`src/rtl/mult_pkg.sv`:
```
// Purpose: shared types and constants for the shift-add multiplier.
// Contents: operand/product/counter widths, FSM state enum, two's-complement
//           magnitude helper (used when MULT_SIGNED_EN is defined).
package mult_pkg;

  localparam int unsigned MULT_WIDTH = 32;
  localparam int unsigned CNT_W      = 6;
  localparam int unsigned PROD_W     = 2 * MULT_WIDTH;

  typedef enum logic [1:0] {
    IDLE = 2'd0,
    CALC = 2'd1,
    FIX  = 2'd2,
    DONE = 2'd3
  } mult_state_t;

  // Magnitude of a two's-complement operand; the most negative value maps to
  // 2^(W-1), which still fits as an unsigned W-bit number.
  function automatic logic [MULT_WIDTH-1:0] abs_val(input logic [MULT_WIDTH-1:0] v);
    return v[MULT_WIDTH-1] ? (~v + MULT_WIDTH'(1)) : v;
  endfunction

endpackage

```
`src/rtl/mult_shift_add_32_bit_if.sv`:
```
// Purpose: request/result bundle between the multiplier and its client.
// Signals: start, X, Y (client -> multiplier); busy, done, P (multiplier -> client).
// Modports: master = client side, slave = multiplier side.
interface mult_shift_add_32_bit_if
  import mult_pkg::*;
#(
  parameter int unsigned WIDTH = MULT_WIDTH
);

  logic               start;
  logic [WIDTH-1:0]   X;
  logic [WIDTH-1:0]   Y;
  logic               busy;
  logic               done;
  logic [2*WIDTH-1:0] P;

  modport master (output start, output X, output Y, input busy, input done, input P);
  modport slave  (input start, input X, input Y, output busy, output done, output P);

endinterface

```
`src/rtl/add_rca_32_bit.sv`:
```
// Purpose: 32-bit ripple-carry adder used as the multiplier step adder.
// Ports: x_i, y_i (addends), ci_i (carry in), sum_o (sum), co_o (carry out).
module add_rca_32_bit (
  input  logic [31:0] x_i,
  input  logic [31:0] y_i,
  input  logic        ci_i,
  output logic [31:0] sum_o,
  output logic        co_o
);

  logic [31:0] sum_c;
  logic        carry_c;

  // Bit-serial carry chain, one full adder per bit.
  always_comb begin
    sum_c   = '0;
    carry_c = ci_i;
    for (int i = 0; i < 32; i++) begin
      sum_c[i] = x_i[i] ^ y_i[i] ^ carry_c;
      carry_c  = (x_i[i] & y_i[i]) | (carry_c & (x_i[i] ^ y_i[i]));
    end
  end

  assign sum_o = sum_c;
  assign co_o  = carry_c;

endmodule

```
`src/rtl/mult_shift_add_32_bit.sv`:
```
// Purpose: sequential 32x32 shift-add multiplier, one add/shift step per clock.
// Ports: clk, rst (async, active-high); bus (slave modport): start, X, Y in;
//        busy, done, P out. P = {A,Q} holds until the next accepted start.
// Configuration: define MULT_SIGNED_EN for two's-complement operands (adds a
//        FIX cycle that negates the product when the operand signs differ).
module mult_shift_add_32_bit
  import mult_pkg::*;
#(
  parameter int unsigned WIDTH = MULT_WIDTH
) (
  input  logic                     clk,
  input  logic                     rst,
  mult_shift_add_32_bit_if.slave   bus
);

  mult_state_t      state_q;
  logic [WIDTH-1:0] m_q;
  logic [WIDTH-1:0] a_q;
  logic [WIDTH-1:0] q_q;
  logic [CNT_W-1:0] cnt_q;
  logic             busy_q;
  logic             done_q;
`ifdef MULT_SIGNED_EN
  logic             sign_q;
`endif

  logic [WIDTH-1:0] sum_c;
  logic             co_c;

  // Step adder: A + M, carry-in tied low.
  add_rca_32_bit u_add (
    .x_i   (a_q),
    .y_i   (m_q),
    .ci_i  (1'b0),
    .sum_o (sum_c),
    .co_o  (co_c)
  );

  always_ff @(posedge clk or posedge rst) begin
    if (rst) begin
      state_q <= IDLE;
      m_q     <= '0;
      a_q     <= '0;
      q_q     <= '0;
      cnt_q   <= '0;
      busy_q  <= 1'b0;
      done_q  <= 1'b0;
`ifdef MULT_SIGNED_EN
      sign_q  <= 1'b0;
`endif
    end else begin
      done_q <= 1'b0;
      case (state_q)
        IDLE: begin
          if (bus.start) begin
            state_q <= CALC;
            busy_q  <= 1'b1;
            a_q     <= '0;
            cnt_q   <= '0;
`ifdef MULT_SIGNED_EN
            m_q     <= abs_val(bus.X);
            q_q     <= abs_val(bus.Y);
            sign_q  <= bus.X[WIDTH-1] ^ bus.Y[WIDTH-1];
`else
            m_q     <= bus.X;
            q_q     <= bus.Y;
`endif
          end
        end
        CALC: begin
          // Carry-out of the step add shifts into the top of A.
          if (q_q[0]) begin
            {a_q, q_q} <= {co_c, sum_c, q_q[WIDTH-1:1]};
          end else begin
            {a_q, q_q} <= {1'b0, a_q, q_q[WIDTH-1:1]};
          end
          cnt_q <= cnt_q + CNT_W'(1);
          if (cnt_q == CNT_W'(WIDTH - 1)) begin
`ifdef MULT_SIGNED_EN
            state_q <= FIX;
`else
            state_q <= DONE;
            done_q  <= 1'b1;
`endif
          end
        end
`ifdef MULT_SIGNED_EN
        FIX: begin
          // Dedicated incrementer for the negation; the step adder stays single-use.
          if (sign_q) begin
            {a_q, q_q} <= ~{a_q, q_q} + (2 * WIDTH)'(1);
          end
          state_q <= DONE;
          done_q  <= 1'b1;
        end
`endif
        DONE: begin
          state_q <= IDLE;
          busy_q  <= 1'b0;
        end
        default: begin
          state_q <= IDLE;
          busy_q  <= 1'b0;
        end
      endcase
    end
  end

  assign bus.busy = busy_q;
  assign bus.done = done_q;
  assign bus.P    = {a_q, q_q};

endmodule
```
`src/flat_wrapper.sv`:
```
// flat-port wrapper written by rule: the top's interface ports become plain ports
module mult_shift_add_32_bit_flat import mult_pkg::*;
#(
  parameter int unsigned WIDTH = MULT_WIDTH
)
  (clk, rst, bus_start, bus_X, bus_Y, bus_busy, bus_done, bus_P);
  mult_shift_add_32_bit_if #(.WIDTH(WIDTH)) bus_i ();
  input  logic clk;
  input  logic rst;
  input wire logic [$bits(bus_i.start)-1:0] bus_start;
  input wire logic [$bits(bus_i.X)-1:0] bus_X;
  input wire logic [$bits(bus_i.Y)-1:0] bus_Y;
  output wire logic [$bits(bus_i.busy)-1:0] bus_busy;
  output wire logic [$bits(bus_i.done)-1:0] bus_done;
  output wire logic [$bits(bus_i.P)-1:0] bus_P;
  assign bus_i.start = bus_start;
  assign bus_i.X = bus_X;
  assign bus_i.Y = bus_Y;
  assign bus_busy = bus_i.busy;
  assign bus_done = bus_i.done;
  assign bus_P = bus_i.P;
  mult_shift_add_32_bit #(.WIDTH(WIDTH)) u_core (.clk(clk), .rst(rst), .bus(bus_i));
endmodule
```
`config.mk`:
```
export PLATFORM = asap7
export DESIGN_NAME = mult_shift_add_32_bit_flat
export DESIGN_NICKNAME = d
export VERILOG_FILES = /design/src/rtl/mult_pkg.sv /design/src/rtl/mult_shift_add_32_bit_if.sv /design/src/rtl/add_rca_32_bit.sv /design/src/rtl/mult_shift_add_32_bit.sv /design/src/flat_wrapper.sv
export SDC_FILE = /design/constraint.sdc
export NUM_CORES = 1
export LEC_CHECK = 0
export ABC_CLOCK_PERIOD_IN_PS = 2370
export BUFFER_PORTS_ARGS = -buffer_cell BUFx2_ASAP7_75t_R
export CAP_MARGIN = 20
export CORE_MARGIN = 1.2
export CORE_UTILIZATION = 45
export CORNER = TC
export CTS_BUF_LIST = BUFx16f_ASAP7_75t_R
export DETAILED_ROUTE_END_ITERATION = 12
export GPL_ROUTABILITY_DRIVEN = 0
export MAX_ROUTING_LAYER = M5
export PLACE_DENSITY = 0.7
export SKIP_LAST_GASP = 1
export SLEW_MARGIN = 10
export SYNTH_ARGS = -nofsm -noshare
export SYNTH_HDL_FRONTEND = slang
export SYNTH_SLANG_ARGS = --single-unit
export TNS_END_PERCENT = 100
```
`constraint.sdc`:
```
# times in ps, capacitances in fF
create_clock -name clk -period 2370 [get_ports clk]
set_input_delay 474 -clock clk [delete_from_list [all_inputs] [get_ports clk]]
set_output_delay 474 -clock clk [all_outputs]
set_load 2 [all_outputs]
```
# Yosys cells after proc, flatten, opt, wreduce, memory -nomap -nowiden
# Cells that the tools add are included.
# op_classes
n_mux	15
bitwise	158
eq_ne	4
add_sub_neg	1
n_reduce_logical	6
# op_table
op	count
$mux W32	4
$pmux W32 S2	2
$and A1 B1 Y1	63
$xor A1 B1 Y1	63
$or A1 B1 Y1	31
$pmux W6 S2	1
$reduce_and A2 Y1	4
$add A6 B1 Y6 const B	1
$eq A6 B5 Y1 const B	1
$mux W6	1
$mux W2	2
$pmux W2 S2	1
$mux W1	3
$eq A2 B1 Y1 const B	1
$logic_not A2 Y1	1
$ne A2 B1 Y1 const B	1
$ne A2 B2 Y1 const B	1
$pmux W1 S2	1
$reduce_bool A2 Y1	1
$not A1 Y1	1
# word_totals
register_bits	106
wordCells	191
inputBits	67

# Logic depth before layout (Yosys ltp)
# Gate-level depths: netlist (run 1).
# logic_depth
ltp_word	65
depth_mapped	64
ltp_nobuf	64

# Cells and area by module
# From an unflattened synthesis (run 1), not the netlist that was laid out.
# hier_totals
hier_cells	664
area_unflattened_um2	89.623
# modules_own_cells
module	n_inst	area_each_um2	seq_area_each_um2	cells_each
mult_shift_add_32_bit	1	78.426	40.182	568
add_rca_32_bit	1	11.197	0.000	96

# Worst setup path before layout (run 1)
# Ideal clock, no wire load.
# synth_path
kind	flip-flop to flip-flop
start	reg u_core.m_q[0]
end	reg u_core.a_q[30]
path_slack_ps	819.1
setup_time_ps	21.9
t_arrival_ps	1529.1
stages_incl_launch_ff	65
path_buffers	0
path_cell_list	DFFASRHQNx1 -> OR2x2 -> FAx1 -> INVx1 -> FAx1 -> INVx1 -> FAx1 -> INVx1 -> FAx1 -> INVx1 -> FAx1 -> INVx1 -> FAx1 -> INVx1 -> FAx1 -> INVx1 -> FAx1 -> INVx1 -> (+29 left out) -> INVx1 -> FAx1 -> INVx1 -> FAx1 -> INVx1 -> FAx1 -> INVx1 -> FAx1 -> INVx1 -> FAx1 -> INVx1 -> FAx1 -> INVx1 -> FAx1 -> INVx1 -> FAx1 -> AO21x1 -> AO32x1
# synth_via
elab_chain_cells	64
# synth_rtl
element	line_no	rtl
start, declared	mult_shift_add_32_bit.sv:17	logic [WIDTH-1:0] m_q;
start signal, assigned	mult_shift_add_32_bit.sv:65	m_q <= bus.X;
$and A1 B1 Y1 (2 in a row)	add_rca_32_bit.sv:20	carry_c = (x_i[i] & y_i[i]) | (carry_c & (x_i[i] ^ y_i[i]));
$or A1 B1 Y1	add_rca_32_bit.sv:20	
$and A1 B1 Y1	add_rca_32_bit.sv:20	
$or A1 B1 Y1	add_rca_32_bit.sv:20	
$and A1 B1 Y1	add_rca_32_bit.sv:20	
$or A1 B1 Y1	add_rca_32_bit.sv:20	
$and A1 B1 Y1	add_rca_32_bit.sv:20	
$or A1 B1 Y1	add_rca_32_bit.sv:20	
(+47 left out)	--	
$or A1 B1 Y1	add_rca_32_bit.sv:20	
$and A1 B1 Y1	add_rca_32_bit.sv:20	
$or A1 B1 Y1	add_rca_32_bit.sv:20	
$and A1 B1 Y1	add_rca_32_bit.sv:20	
$or A1 B1 Y1	add_rca_32_bit.sv:20	
$xor A1 B1 Y1	add_rca_32_bit.sv:19	sum_c[i] = x_i[i] ^ y_i[i] ^ carry_c;
$mux W32	mult_shift_add_32_bit.sv:72	if (q_q[0]) begin
$pmux W32 S2	mult_shift_add_32_bit.sv:53	case (state_q)
end signal, assigned	mult_shift_add_32_bit.sv:73	{a_q, q_q} <= {co_c, sum_c, q_q[WIDTH-1:1]};
end signal, assigned	mult_shift_add_32_bit.sv:75	{a_q, q_q} <= {1'b0, a_q, q_q[WIDTH-1:1]};
end, declared	mult_shift_add_32_bit.sv:18	logic [WIDTH-1:0] a_q;
# No other way between the ends.
# A chain may end at the register's enable or synchronous reset.

# Worst setup path in the final report (run 1)
# Same ends and word-level chain as after synthesis.

==> key figures, run 1 <==
Run status
  – Status: complete, no violations

Placed design
  – HPWL Detailed: 1190 um
  – PortBufs: 132

STA
  – Fin Hold WS: 56.8 ps
  – Crit path time final: 1614 ps
  – Worst-margin pin slew: 261 ps
  – Max-slew violation count: 0
  – Slew HR: 0.183
  – RSZ-0062 raised after global routing: no
  – Worst Skew: 4.15 ps
  – Period utilisation layout: 0.681
  – Final hold viol count: 0
  – Final setup vio count: 0
  – Highest clock rate: 0.620 GHz
  – Setup TNS: 0 ps

Layout
  – Util after Layout: 0.554
  – Layout Nets: 907
  – Antenna cell count: 0
  – Fillers: 969
  – Area grow syn2layout: 20.9%
  – Share of cells above drive strength 1: 0.317

Routing
  – WL M2: 669 um
  – Routed wl M3: 824 um
  – Remaining DRCs: 0
  – M4 routed WL: 168 um
  – Initial drt markers: 242
  – Final ANT Viol Nets: 0
  – DRT Wirelength: 1730 um
  – Vias per inst: 6.63
  – Vias: 6059
  – WL/cell: 1.90 um
  – Pre-antenna DRT Iters: 4

Worst setup path
  – Crit path max fanout: 4
  – WP data required: 2398 ps
  – Worst reg2reg startpoint: u_core.m_q[0]$_DFFE_PP0P_
  – FF-to-FF setup slack: 756 ps
  – Slowest-stage cell, CP: DFFASRHQNx1
  – Critical Path Max Stage Delay: 73 ps
  – Startpoint Class: flip-flop
  – CP Launch Point: u_core.m_q[0]$_DFFE_PP0P_
  – Worst setup path end: u_core.a_q[30]$_DFFE_PP0P_
  – R2R depth: 64
  – WP data arrival: 1642 ps
  – Crit. End Element: flip-flop
  – RR Endpoint: u_core.a_q[30]$_DFFE_PP0P_
  – Kind of critical path: reg -> reg
  – Most used cell, CP: FAx1

Logic synthesis
  – Primary FF master, synth: DFFASRHQNx1
  – Most frequent cell after synthesis: INVx1
  – Synth Register Bits: 106
  – Synth cell types: 24
  – Area share of the leading cell type in the synthesized netlist: 0.477
  – Post-synth top area cell: DFFASRHQNx1
  – FFs w/ async S/R, synth: 1.00
  – Ys Warns: 1
  – Post-Syn Area: 84.2 um^2
  – Avg Cell Area, Syn: 0.141 um^2
  – Seq/Total Area, Yosys: 0.477
  – Top cells by area, synth: DFFASRHQNx1 48%, FAx1 7.5%, INVx1 6.9%
  – Cells after Synth: 597
  – Post-synth top cells: 132 x INVx1, 106 x DFFASRHQNx1, 49 x NAND2x1, 36 x OA21x2, 33 x AO32x1

Power and ir drop
  – Lkg Pwr: 0.0621 uW
  – Worst vdd ir: 923 uV
  – Pwr Density: 3770 nW/um^2

Clock tree
  – CTS Root Cell: BUFx16f
  – Clock transition at path regs: 14 ps
  – CTS tree: done
  – Post-CTS Setup Inserts: 0
  – Hold_buf cts: 0
  – Htree depth: 3
  – Worst skew pair latency: 49 ps
  – CTS Buffer Depth: 2
  – CTS buffer count: 9
  – Number of gates resized after CTS: 0
  – CTS Sinks: 106

Floorplan
  – Total core area: 184 um^2
  – Die area: 258 um^2
  – DIE HEIGHT: 16.1 um
  – Die W: 16.1 um
  – Initial Util: 0.458
  – IO Pins: 133
  – Cell row count: 50

Global routing
  – Largest net degree at the start of global routing: 69
  – Gr usage total: 0.108
  – Vias in the first global route: 5694
  – Global-route wire length before repair: 2840 um
  – Overflow after GRT: 0

Hold path
  – Min-Delay Path Class: reg -> reg
  – Hold Path Depth: 1

Flow run
  – Max-Cap Viols: 0
kinds of logic after synthesis:
family / synth area share
buffers and inverters: 0.109
AND/OR/NAND/NOR: 0.129
other: 0.000520
AO/OA/AOI/OAI: 0.209
adder cells (fa/ha/maj): 0.0752
flip-flops: 0.477
cell usage in the layout, fill, tap and decap left out, drive strengths merged:
cell type,Yosys,final
OA211,32,32
INV,134,141
AO32,33,33
TIEHI,1,106
FA,31,31
BUF,40,145
AND3,1,1
DFFASRHQN,106,106
OAI21,5,5
OR3,31,31
AOI21,29,29
AO21,27,27
NOR2,2,2
AND4,3,3
OR2,15,15
OA21,36,36
NAND2,49,49
OR4,2,2
AND2,20,20
where the power goes:
part,leakage [uW],internal [uW],switching (uW)
registers,0.0193,95.8,30.4
clock network,0.00519,27.3,21.1
logic,0.0376,113,96.6
metrics by stage:
step / cell area [um^2] / std cells / setup slack, ps / total power, uW
3_3_place_gp: 98.4 / 898 / 757 / 334
5_1_grt: 102 / 914 / 662 / 401
3_5_place_dp: 98.4 / 898 / 741 / 337
6_report: 102 / 914 / 756 / 384
2_1_floorplan: 88.8 / 702 / 819 / 304
4_1_cts: 102 / 914 / 739 / 386
registers in the layout (all words and copies together) (netlist names):
name	count
u_core.a_q	32
u_core.m_q	32
u_core.q_q	32
u_core.cnt_q	6
u_core.state_q	2
u_core.bus.busy	1
u_core.bus.done	1
layout make-up:
type	instances	area, um^2	area share
multi-input cells	316	34.7	0.341
clock inverters	7	0.539	0.00530
repair buffers	136	9.97	0.0980
flip-flops and latches	106	40.2	0.395
clock buffers	9	2.89	0.0284
inverters	134	5.93	0.0583
tie cells	106	4.64	0.0455
well taps	100	2.92	0.0286
worst min-delay path by stage:
stage                                        endpoint                        start  slack [ps]
after floorplan           u_core.bus.busy$_DFFE_PP0P_  u_core.bus.busy$_DFFE_PP0P_          55
after global placement    u_core.bus.busy$_DFFE_PP0P_  u_core.bus.busy$_DFFE_PP0P_          57
after detailed placement  u_core.bus.busy$_DFFE_PP0P_  u_core.bus.busy$_DFFE_PP0P_          58
after CTS                 u_core.bus.busy$_DFFE_PP0P_  u_core.bus.busy$_DFFE_PP0P_          58
after global routing      u_core.bus.busy$_DFFE_PP0P_  u_core.bus.busy$_DFFE_PP0P_          60
final                     u_core.bus.busy$_DFFE_PP0P_  u_core.bus.busy$_DFFE_PP0P_          57
metal layers:
layer / share of wire / global-route usage
M2: 0.39 / 0.203
M3: 0.48 / 0.155
M4: 0.097 / 0.0216
M5: 0.041 / 0.0275
M6: 0 / -
M7: 0 / -
worst max-delay path: cells and delay by family (launching register included):
kind | cells | cell delay (ps)
simple gates | 1 | 36
compound gates | 2 | 49
fa+ha+maj | 31 | 816
flops | 1 | 73
buf+inv | 30 | 614
Note: power is estimated with default switching activity, not from simulation.
==> inputs of run 2 (changes only) <==
ABC_CLOCK_PERIOD_IN_PS = 1500   (was 2370)
clock period = 1500 ps   (was 2370 ps; I/O delays follow)
==> key figures, run 2 (synthesis gave the netlist of run 1 again) <==
Run status
  – Status: complete, no violations

Layout
  – Antenna cell count: 0 (unchanged)
  – Util after Layout: 0.555 (+0.00127)
  – Most frequent cells in the layout: 133 x INVx1, 132 x BUFx2, 106 x DFFASRHQNx1, 106 x TIEHIx1, 49 x NAND2x1
  – Share of cells above drive strength 1: 0.318 (+0.000895)
  – Commonest non-fill, non-tap cell in the layout: INVx1
  – Layout Nets: 912 (+0.55%)
  – Fin area: 102 um^2 (+0.23%)
  – Largest regs: u_core.a_q x32, u_core.m_q x32, u_core.q_q x32
  – Fillers: 935 (-3.5%)
  – Area grow syn2layout: 21.2%

Routing
  – WL M2: 639 um (-4.5%)
  – Initial drt markers: 160 (-34%)
  – Final ANT Viol Nets: 0 (unchanged)
  – Routed wl M3: 825 um (+0.12%)
  – M4 routed WL: 176 um (+4.8%)
  – Pre-antenna DRT Iters: 4 (unchanged)
  – DRT Wirelength: 1710 um (-1.2%)
  – Vias per inst: 6.47 (-2.4%)
  – Remaining DRCs: 0 (unchanged)
  – WL/cell: 1.87 um (-1.6%)
  – Vias: 5939 (-2.0%)

Global routing
  – Overflow after GRT: 0 (unchanged)
  – Largest net degree at the start of global routing: 72 (+4.3%)
  – Gr usage total: 0.107 (-0.00108)
  – Vias in the first global route: 5681 (-0.23%)
  – Global-route wire length before repair: 2820 um (-0.67%)

Worst setup path
  – Crit. End Element: flip-flop
  – Most used cell, CP: FAx1
  – Startpoint Class: flip-flop
  – WP data required: 1527 ps (-870 ps)
  – Kind of critical path: reg -> reg
  – Slowest-stage cell, CP: DFFASRHQNx1
  – WP data arrival: 1511 ps (-131 ps)
  – Crit path max fanout: 2 (-2)
  – Critical Path Max Stage Delay: 60 ps (-13 ps)

Placed design
  – HPWL Detailed: 1200 um (+0.32%)
  – PortBufs: 132 (unchanged)
  – Post-DP Area: 98.6 um^2 (+0.27%)

STA
  – Highest clock rate: 0.674 GHz (+8.8%)
  – Worst Skew: 4.04 ps (-0.110 ps)
  – Setup TNS: 0 ps (unchanged)
  – Crit path time final: 1483 ps (-131 ps)
  – Worst-margin pin slew: 270 ps (+9.00 ps)
  – Period utilisation layout: 0.989 (+0.308)
  – Max-slew violation count: 0 (unchanged)
  – RSZ-0062 raised after global routing: yes
  – Slew HR: 0.155 (-0.0281)
  – Fin Hold WS: 57.2 ps (+0.335 ps)
  – Final setup vio count: 0 (unchanged)
  – Final hold viol count: 0 (unchanged)

Clock tree
  – Clock transition at path regs: 13 ps (about the same)
  – CTS buffer count: 9 (unchanged)
  – Worst skew pair latency: 49 ps (about the same)
  – Htree depth: 3 (unchanged)
  – CTS Buffer Depth: 2 (unchanged)
  – Number of gates resized after CTS: 0 (unchanged)
  – CTS tree: done
  – CTS Root Cell: BUFx16f
  – CTS Sinks: 106 (unchanged)

Power and ir drop
  – Flop pwr share: 0.331 (+0.002)
  – Clock share of power: 0.120 (-0.006)
  – Pwr Density: 5920 nW/um^2 (+57%)
  – Switching fraction of total power: 0.382 (-0.00455)
  – Overall power: 604 uW (+57%)
  – Lkg Pwr: 0.0623 uW (+0.40%)
  – Logic pwr share: 0.549 (+0.004)
  – Worst vdd ir: 1310 uV (+42%)
  – P_sw: 231 uW (+56%)
  – Power Internal: 374 uW (+59%)

Floorplan
  – Die area: 258 um^2 (unchanged)
  – Total core area: 184 um^2 (unchanged)
  – DIE HEIGHT: 16.1 um (unchanged)
  – Cell row count: 50 (unchanged)
  – Initial Util: 0.458 (unchanged)
  – IO Pins: 133 (unchanged)
  – Die W: 16.1 um (unchanged)

Flow run
  – Max-Cap Viols: 0 (unchanged)

Hold path
  – Min-Delay Path Class: reg -> reg
==> run 2: cell types whose count changed in the layout (fill, tap and decap cells not counted) <==
cell	previous run	this run
INVx5	1	0
INVx1	131	133
BUFx3	4	9
INVx3	2	3
INVx4	3	0
==> run 2: path summary, 6_finish.rpt <==
kind	from	endpoint	slack, ps	cells after the start
max in group asynchronous	rst	u_core.m_q[22]$_DFFE_PP0P_	1070	3
setup reg to reg	u_core.a_q[0]$_DFFE_PP0P_	u_core.a_q[30]$_DFFE_PP0P_	17	64
min in group asynchronous	rst	u_core.q_q[26]$_DFFE_PP0P_	270	2
setup / recovery	u_core.a_q[0]$_DFFE_PP0P_	u_core.a_q[30]$_DFFE_PP0P_	17	64
hold reg to reg	u_core.q_q[30]$_DFFE_PP0P_	u_core.q_q[30]$_DFFE_PP0P_	57	1
hold / removal	u_core.q_q[30]$_DFFE_PP0P_	u_core.q_q[30]$_DFFE_PP0P_	57	1
==> run 2: layout make-up <==
cell class / count / area (um^2) / area share
Timing Repair Buffer: 141 / 10.4 / 0.102
Inverter: 134 / 5.93 / 0.0582
Multi-Input combinational cell: 316 / 34.7 / 0.340
Clock buffer: 9 / 2.89 / 0.0283
Sequential cell: 106 / 40.2 / 0.394
Tie cell: 106 / 4.64 / 0.0454
Clock inverter: 6 / 0.335 / 0.00329
Tap cell: 100 / 2.92 / 0.0286
==> run 2: timing repair <==
item,CTS,global route
endpoints found under the hold margin,0,0
setup buffers,2,0
gates cloned,0,0
endpoints found under the setup margin,3,3
pin swaps,24,3
hold buffers,0,0
==> run 2: critical path: cells and delay by family (launching register included) <==
kind                     cells  cell delay [ps]
adder cells (fa/ha/maj)     31              749
buffers and inverters       30              571
AND/OR/NAND/NOR              1               30
AO/OA/AOI/OAI                2               48
flip-flops                   1               60
==> run 2: power by group through the flow <==
stage	sequential, uW	combinational, uW	clock [uW]
after detailed placement	201	334	0
final	200	332	72.7
after CTS	200	334	74.1
after floorplan	194	286	0
after global placement	200	328	0
after global routing	204	351	76.6
==> run 2: per-stage QoR <==
step                std cells  setup slack (ps)
floorplan                 702             0.662
global placement          901             -46.2
detailed placement        901             -67.1
CTS                       918              1.58
global route              918             -62.9
finish                    918              16.8
==> run 2: routing by layer <==
layer | GRT usage | part of all wire
M7 | - | 0
M6 | - | 0
M5 | 0.0286 | 0.041
M4 | 0.0245 | 0.10
M3 | 0.159 | 0.48
M2 | 0.191 | 0.37
==> inputs of run 3 (changes only) <==
--- a/config.mk
+++ b/config.mk
@@ -7,5 +7,5 @@
 export LEC_CHECK = 0
 export ABC_CLOCK_PERIOD_IN_PS = 1500
-export BUFFER_PORTS_ARGS = -buffer_cell BUFx2_ASAP7_75t_R
+export BUFFER_PORTS_ARGS = -buffer_cell BUFx4_ASAP7_75t_R
 export CAP_MARGIN = 20
 export CORE_MARGIN = 1.2
==> constraint.sdc (replaced) <==
# times in ps, capacitances in fF
create_clock -name clk -period 1500 [get_ports clk]
set_input_delay 225 -clock clk [delete_from_list [all_inputs] [get_ports clk]]
set_output_delay 225 -clock clk [all_outputs]
set_load 2 [all_outputs]
==> key figures, run 3 (synthesis gave the netlist of run 1 again) <==
Run status
  – Status: complete, no violations

Layout
  – Multi-input logic area: 34.7 um^2 (unchanged)
  – Fin area: 106 um^2 (+3.8%)
  – Fillers: 985 (+5.3%)
  – Area grow syn2layout: 25.9%
  – Antenna cell count: 0 (unchanged)
  – Register cell area after layout: 40.2 um^2 (unchanged)
  – Most frequent cells in the layout: 132 x INVx1, 132 x BUFx4, 106 x DFFASRHQNx1, 106 x TIEHIx1, 49 x NAND2x1
  – Largest regs: u_core.a_q x32, u_core.m_q x32, u_core.q_q x32
  – Layout Nets: 911 (-0.11%)
  – Share of cells above drive strength 1: 0.319 (+0.00122)

Floorplan
  – Initial Util: 0.458 (unchanged)
  – Cell row count: 50 (unchanged)
  – Die area: 258 um^2 (unchanged)
  – DIE HEIGHT: 16.1 um (unchanged)
  – Total core area: 184 um^2 (unchanged)
  – IO Pins: 133 (unchanged)
  – Die W: 16.1 um (unchanged)

Power and ir drop
  – Worst vdd ir: 1610 uV (+22%)
  – Flop pwr share: 0.321 (-0.010)
  – Pwr Density: 5890 nW/um^2 (-0.62%)
  – Lkg Pwr: 0.0692 uW (+11%)
  – Switching fraction of total power: 0.372 (-0.00986)
  – Power Internal: 392 uW (+4.8%)
  – Logic pwr share: 0.559 (+0.010)
  – P_sw: 232 uW (+0.52%)
  – Clock share of power: 0.120 (about the same)

Routing
  – Initial drt markers: 174 (+8.8%)
  – Final ANT Viol Nets: 0 (unchanged)
  – Pre-antenna DRT Iters: 4 (unchanged)
  – WL/cell: 1.88 um (+0.64%)
  – Remaining DRCs: 0 (unchanged)
  – Vias: 5969 (+0.51%)
  – DRT Wirelength: 1720 um (+0.64%)
  – Vias per inst: 6.50 (+0.51%)

Worst setup path
  – Kind of critical path: reg -> reg
  – Slowest-stage cell, CP: DFFASRHQNx1
  – Crit path max fanout: 2 (unchanged)
  – R2R depth: 64 (unchanged)
  – Critical Path Max Stage Delay: 60 ps (about the same)
  – Most used cell, CP: FAx1
  – WP data arrival: 1497 ps (-13 ps)
  – WP data required: 1528 ps (about the same)
  – Worst setup path end: u_core.a_q[30]$_DFFE_PP0P_
  – Cell class contributing the biggest share of worst-path delay: adder cells
  – Startpoint Class: flip-flop
  – CP Launch Point: u_core.m_q[0]$_DFFE_PP0P_
  – Crit. End Element: flip-flop
  – RR Endpoint: u_core.a_q[30]$_DFFE_PP0P_
  – Worst reg2reg startpoint: u_core.m_q[0]$_DFFE_PP0P_
  – FF-to-FF setup slack: 31 ps (+14 ps)
  – Crit path depth: 64 (unchanged)
  – CP bufs+invs: 30 (unchanged)

STA
  – Highest clock rate: 0.681 GHz (+0.95%)
  – Final setup vio count: 0 (unchanged)
  – RSZ-0062 raised after global routing: yes
  – Crit path time final: 1469 ps (-14.0 ps)
  – Slew HR: 0.276 (+0.121)
  – Fin Hold WS: 56.0 ps (-1.19 ps)
  – Final hold viol count: 0 (unchanged)
  – Period utilisation layout: 0.979 (-0.00932)
  – Worst Skew: 4.43 ps (+0.393 ps)
  – Worst-margin pin slew: 232 ps (-38.6 ps)
  – Setup TNS: 0 ps (unchanged)
  – Max-slew violation count: 0 (unchanged)

Global routing
  – Largest net degree at the start of global routing: 69 (-4.2%)
  – Vias in the first global route: 5664 (-0.30%)
  – Gr usage total: 0.108 (+0.00126)
  – Overflow after GRT: 0 (unchanged)
  – Global-route wire length before repair: 2840 um (+0.57%)

Clock tree
  – CTS buffer count: 9 (unchanged)
  – CTS Buffer Depth: 2 (unchanged)
  – Number of gates resized after CTS: 0 (unchanged)
  – CTS Sinks: 106 (unchanged)
  – Worst skew pair latency: 49 ps (about the same)
  – Clock transition at path regs: 13 ps (about the same)
  – CTS tree: done
  – CTS Root Cell: BUFx16f
  – Htree depth: 3 (unchanged)

Placed design
  – PortBufs: 132 (unchanged)
  – HPWL Detailed: 1200 um (about the same)
  – Post-DP Area: 102 um^2 (+3.9%)

Hold path
  – Min-Delay Path Class: reg -> reg

Flow run
  – Max-Cap Viols: 0 (unchanged)
-- run 3: cell count changes in the layout (fill, tap and decap cells not counted) --
cell,previous run,this run
BUFx3,9,8
INVx3,3,2
INVx2,4,5
BUFx4,0,132
INVx1,133,132
INVx5,0,2
BUFx2,132,0
-- run 3: cell type report --
class                   instances  area share
well taps                     100      0.0275
clock buffers                   9      0.0272
repair buffers                140       0.134
clock inverters                 7     0.00454
multi-input cells             316       0.328
flip-flops and latches        106       0.379
inverters                     134      0.0560
tie cells                     106      0.0438
-- run 3: power by group through the flow --
| stage | registers [uW] | logic (uW) | clock network [uW] |
|---|---|---|---|
| after floorplan | 194 | 286 | 0 |
| after global placement | 200 | 347 | 0 |
| after detailed placement | 201 | 352 | 0 |
| after CTS | 200 | 351 | 76.2 |
| after global routing | 203 | 368 | 78.9 |
| final | 200 | 349 | 74.9 |
-- run 3: routing by layer --
layer  part of all wire  wire [um]  GRT usage
M7                    0          0          -
M5                0.041         70     0.0273
M6                    0          0          -
M3                 0.48        829      0.159
M2                 0.39        675      0.200
M4                0.086        148     0.0209
-- run 3: through the flow --
step | util | setup slack (ps) | total power, uW | cells
final | 0.577 | 30.8 | 624 | 918
after global routing | 0.577 | -62.3 | 650 | 918
after CTS | 0.576 | 0.813 | 627 | 917
after detailed placement | 0.558 | -62.5 | 552 | 901
after global placement | 0.558 | -46.5 | 547 | 901
after floorplan | - | 0.662 | 480 | 702
-- run 3: how the worst min path moves through the flow --
stage | start | endpoint | slack (ps) | depth (start not counted)
final | u_core.bus.busy$_DFFE_PP0P_ | u_core.bus.busy$_DFFE_PP0P_ | 56 | 1
after global routing | u_core.bus.busy$_DFFE_PP0P_ | u_core.bus.busy$_DFFE_PP0P_ | 57 | 1
after CTS | u_core.bus.busy$_DFFE_PP0P_ | u_core.bus.busy$_DFFE_PP0P_ | 56 | 1
after detailed placement | u_core.bus.busy$_DFFE_PP0P_ | u_core.bus.busy$_DFFE_PP0P_ | 57 | 1
after global placement | u_core.bus.busy$_DFFE_PP0P_ | u_core.bus.busy$_DFFE_PP0P_ | 57 | 1
after floorplan | u_core.bus.busy$_DFFE_PP0P_ | u_core.bus.busy$_DFFE_PP0P_ | 55 | 1
-- run 3: worst register-to-register path, delay by kind of cell, from the launching register on --
family	cells	stage delay (ps)
simple gates	1	30
fa+ha+maj	31	747
buf+inv	30	565
compound gates	2	48
flops	1	60
-- run 3: what timing repair did --
action	CTS	global route
endpoints found under the setup margin	3	3
hold buffers	0	0
pin swaps	23	15
gates cloned	0	0
setup buffers	0	1
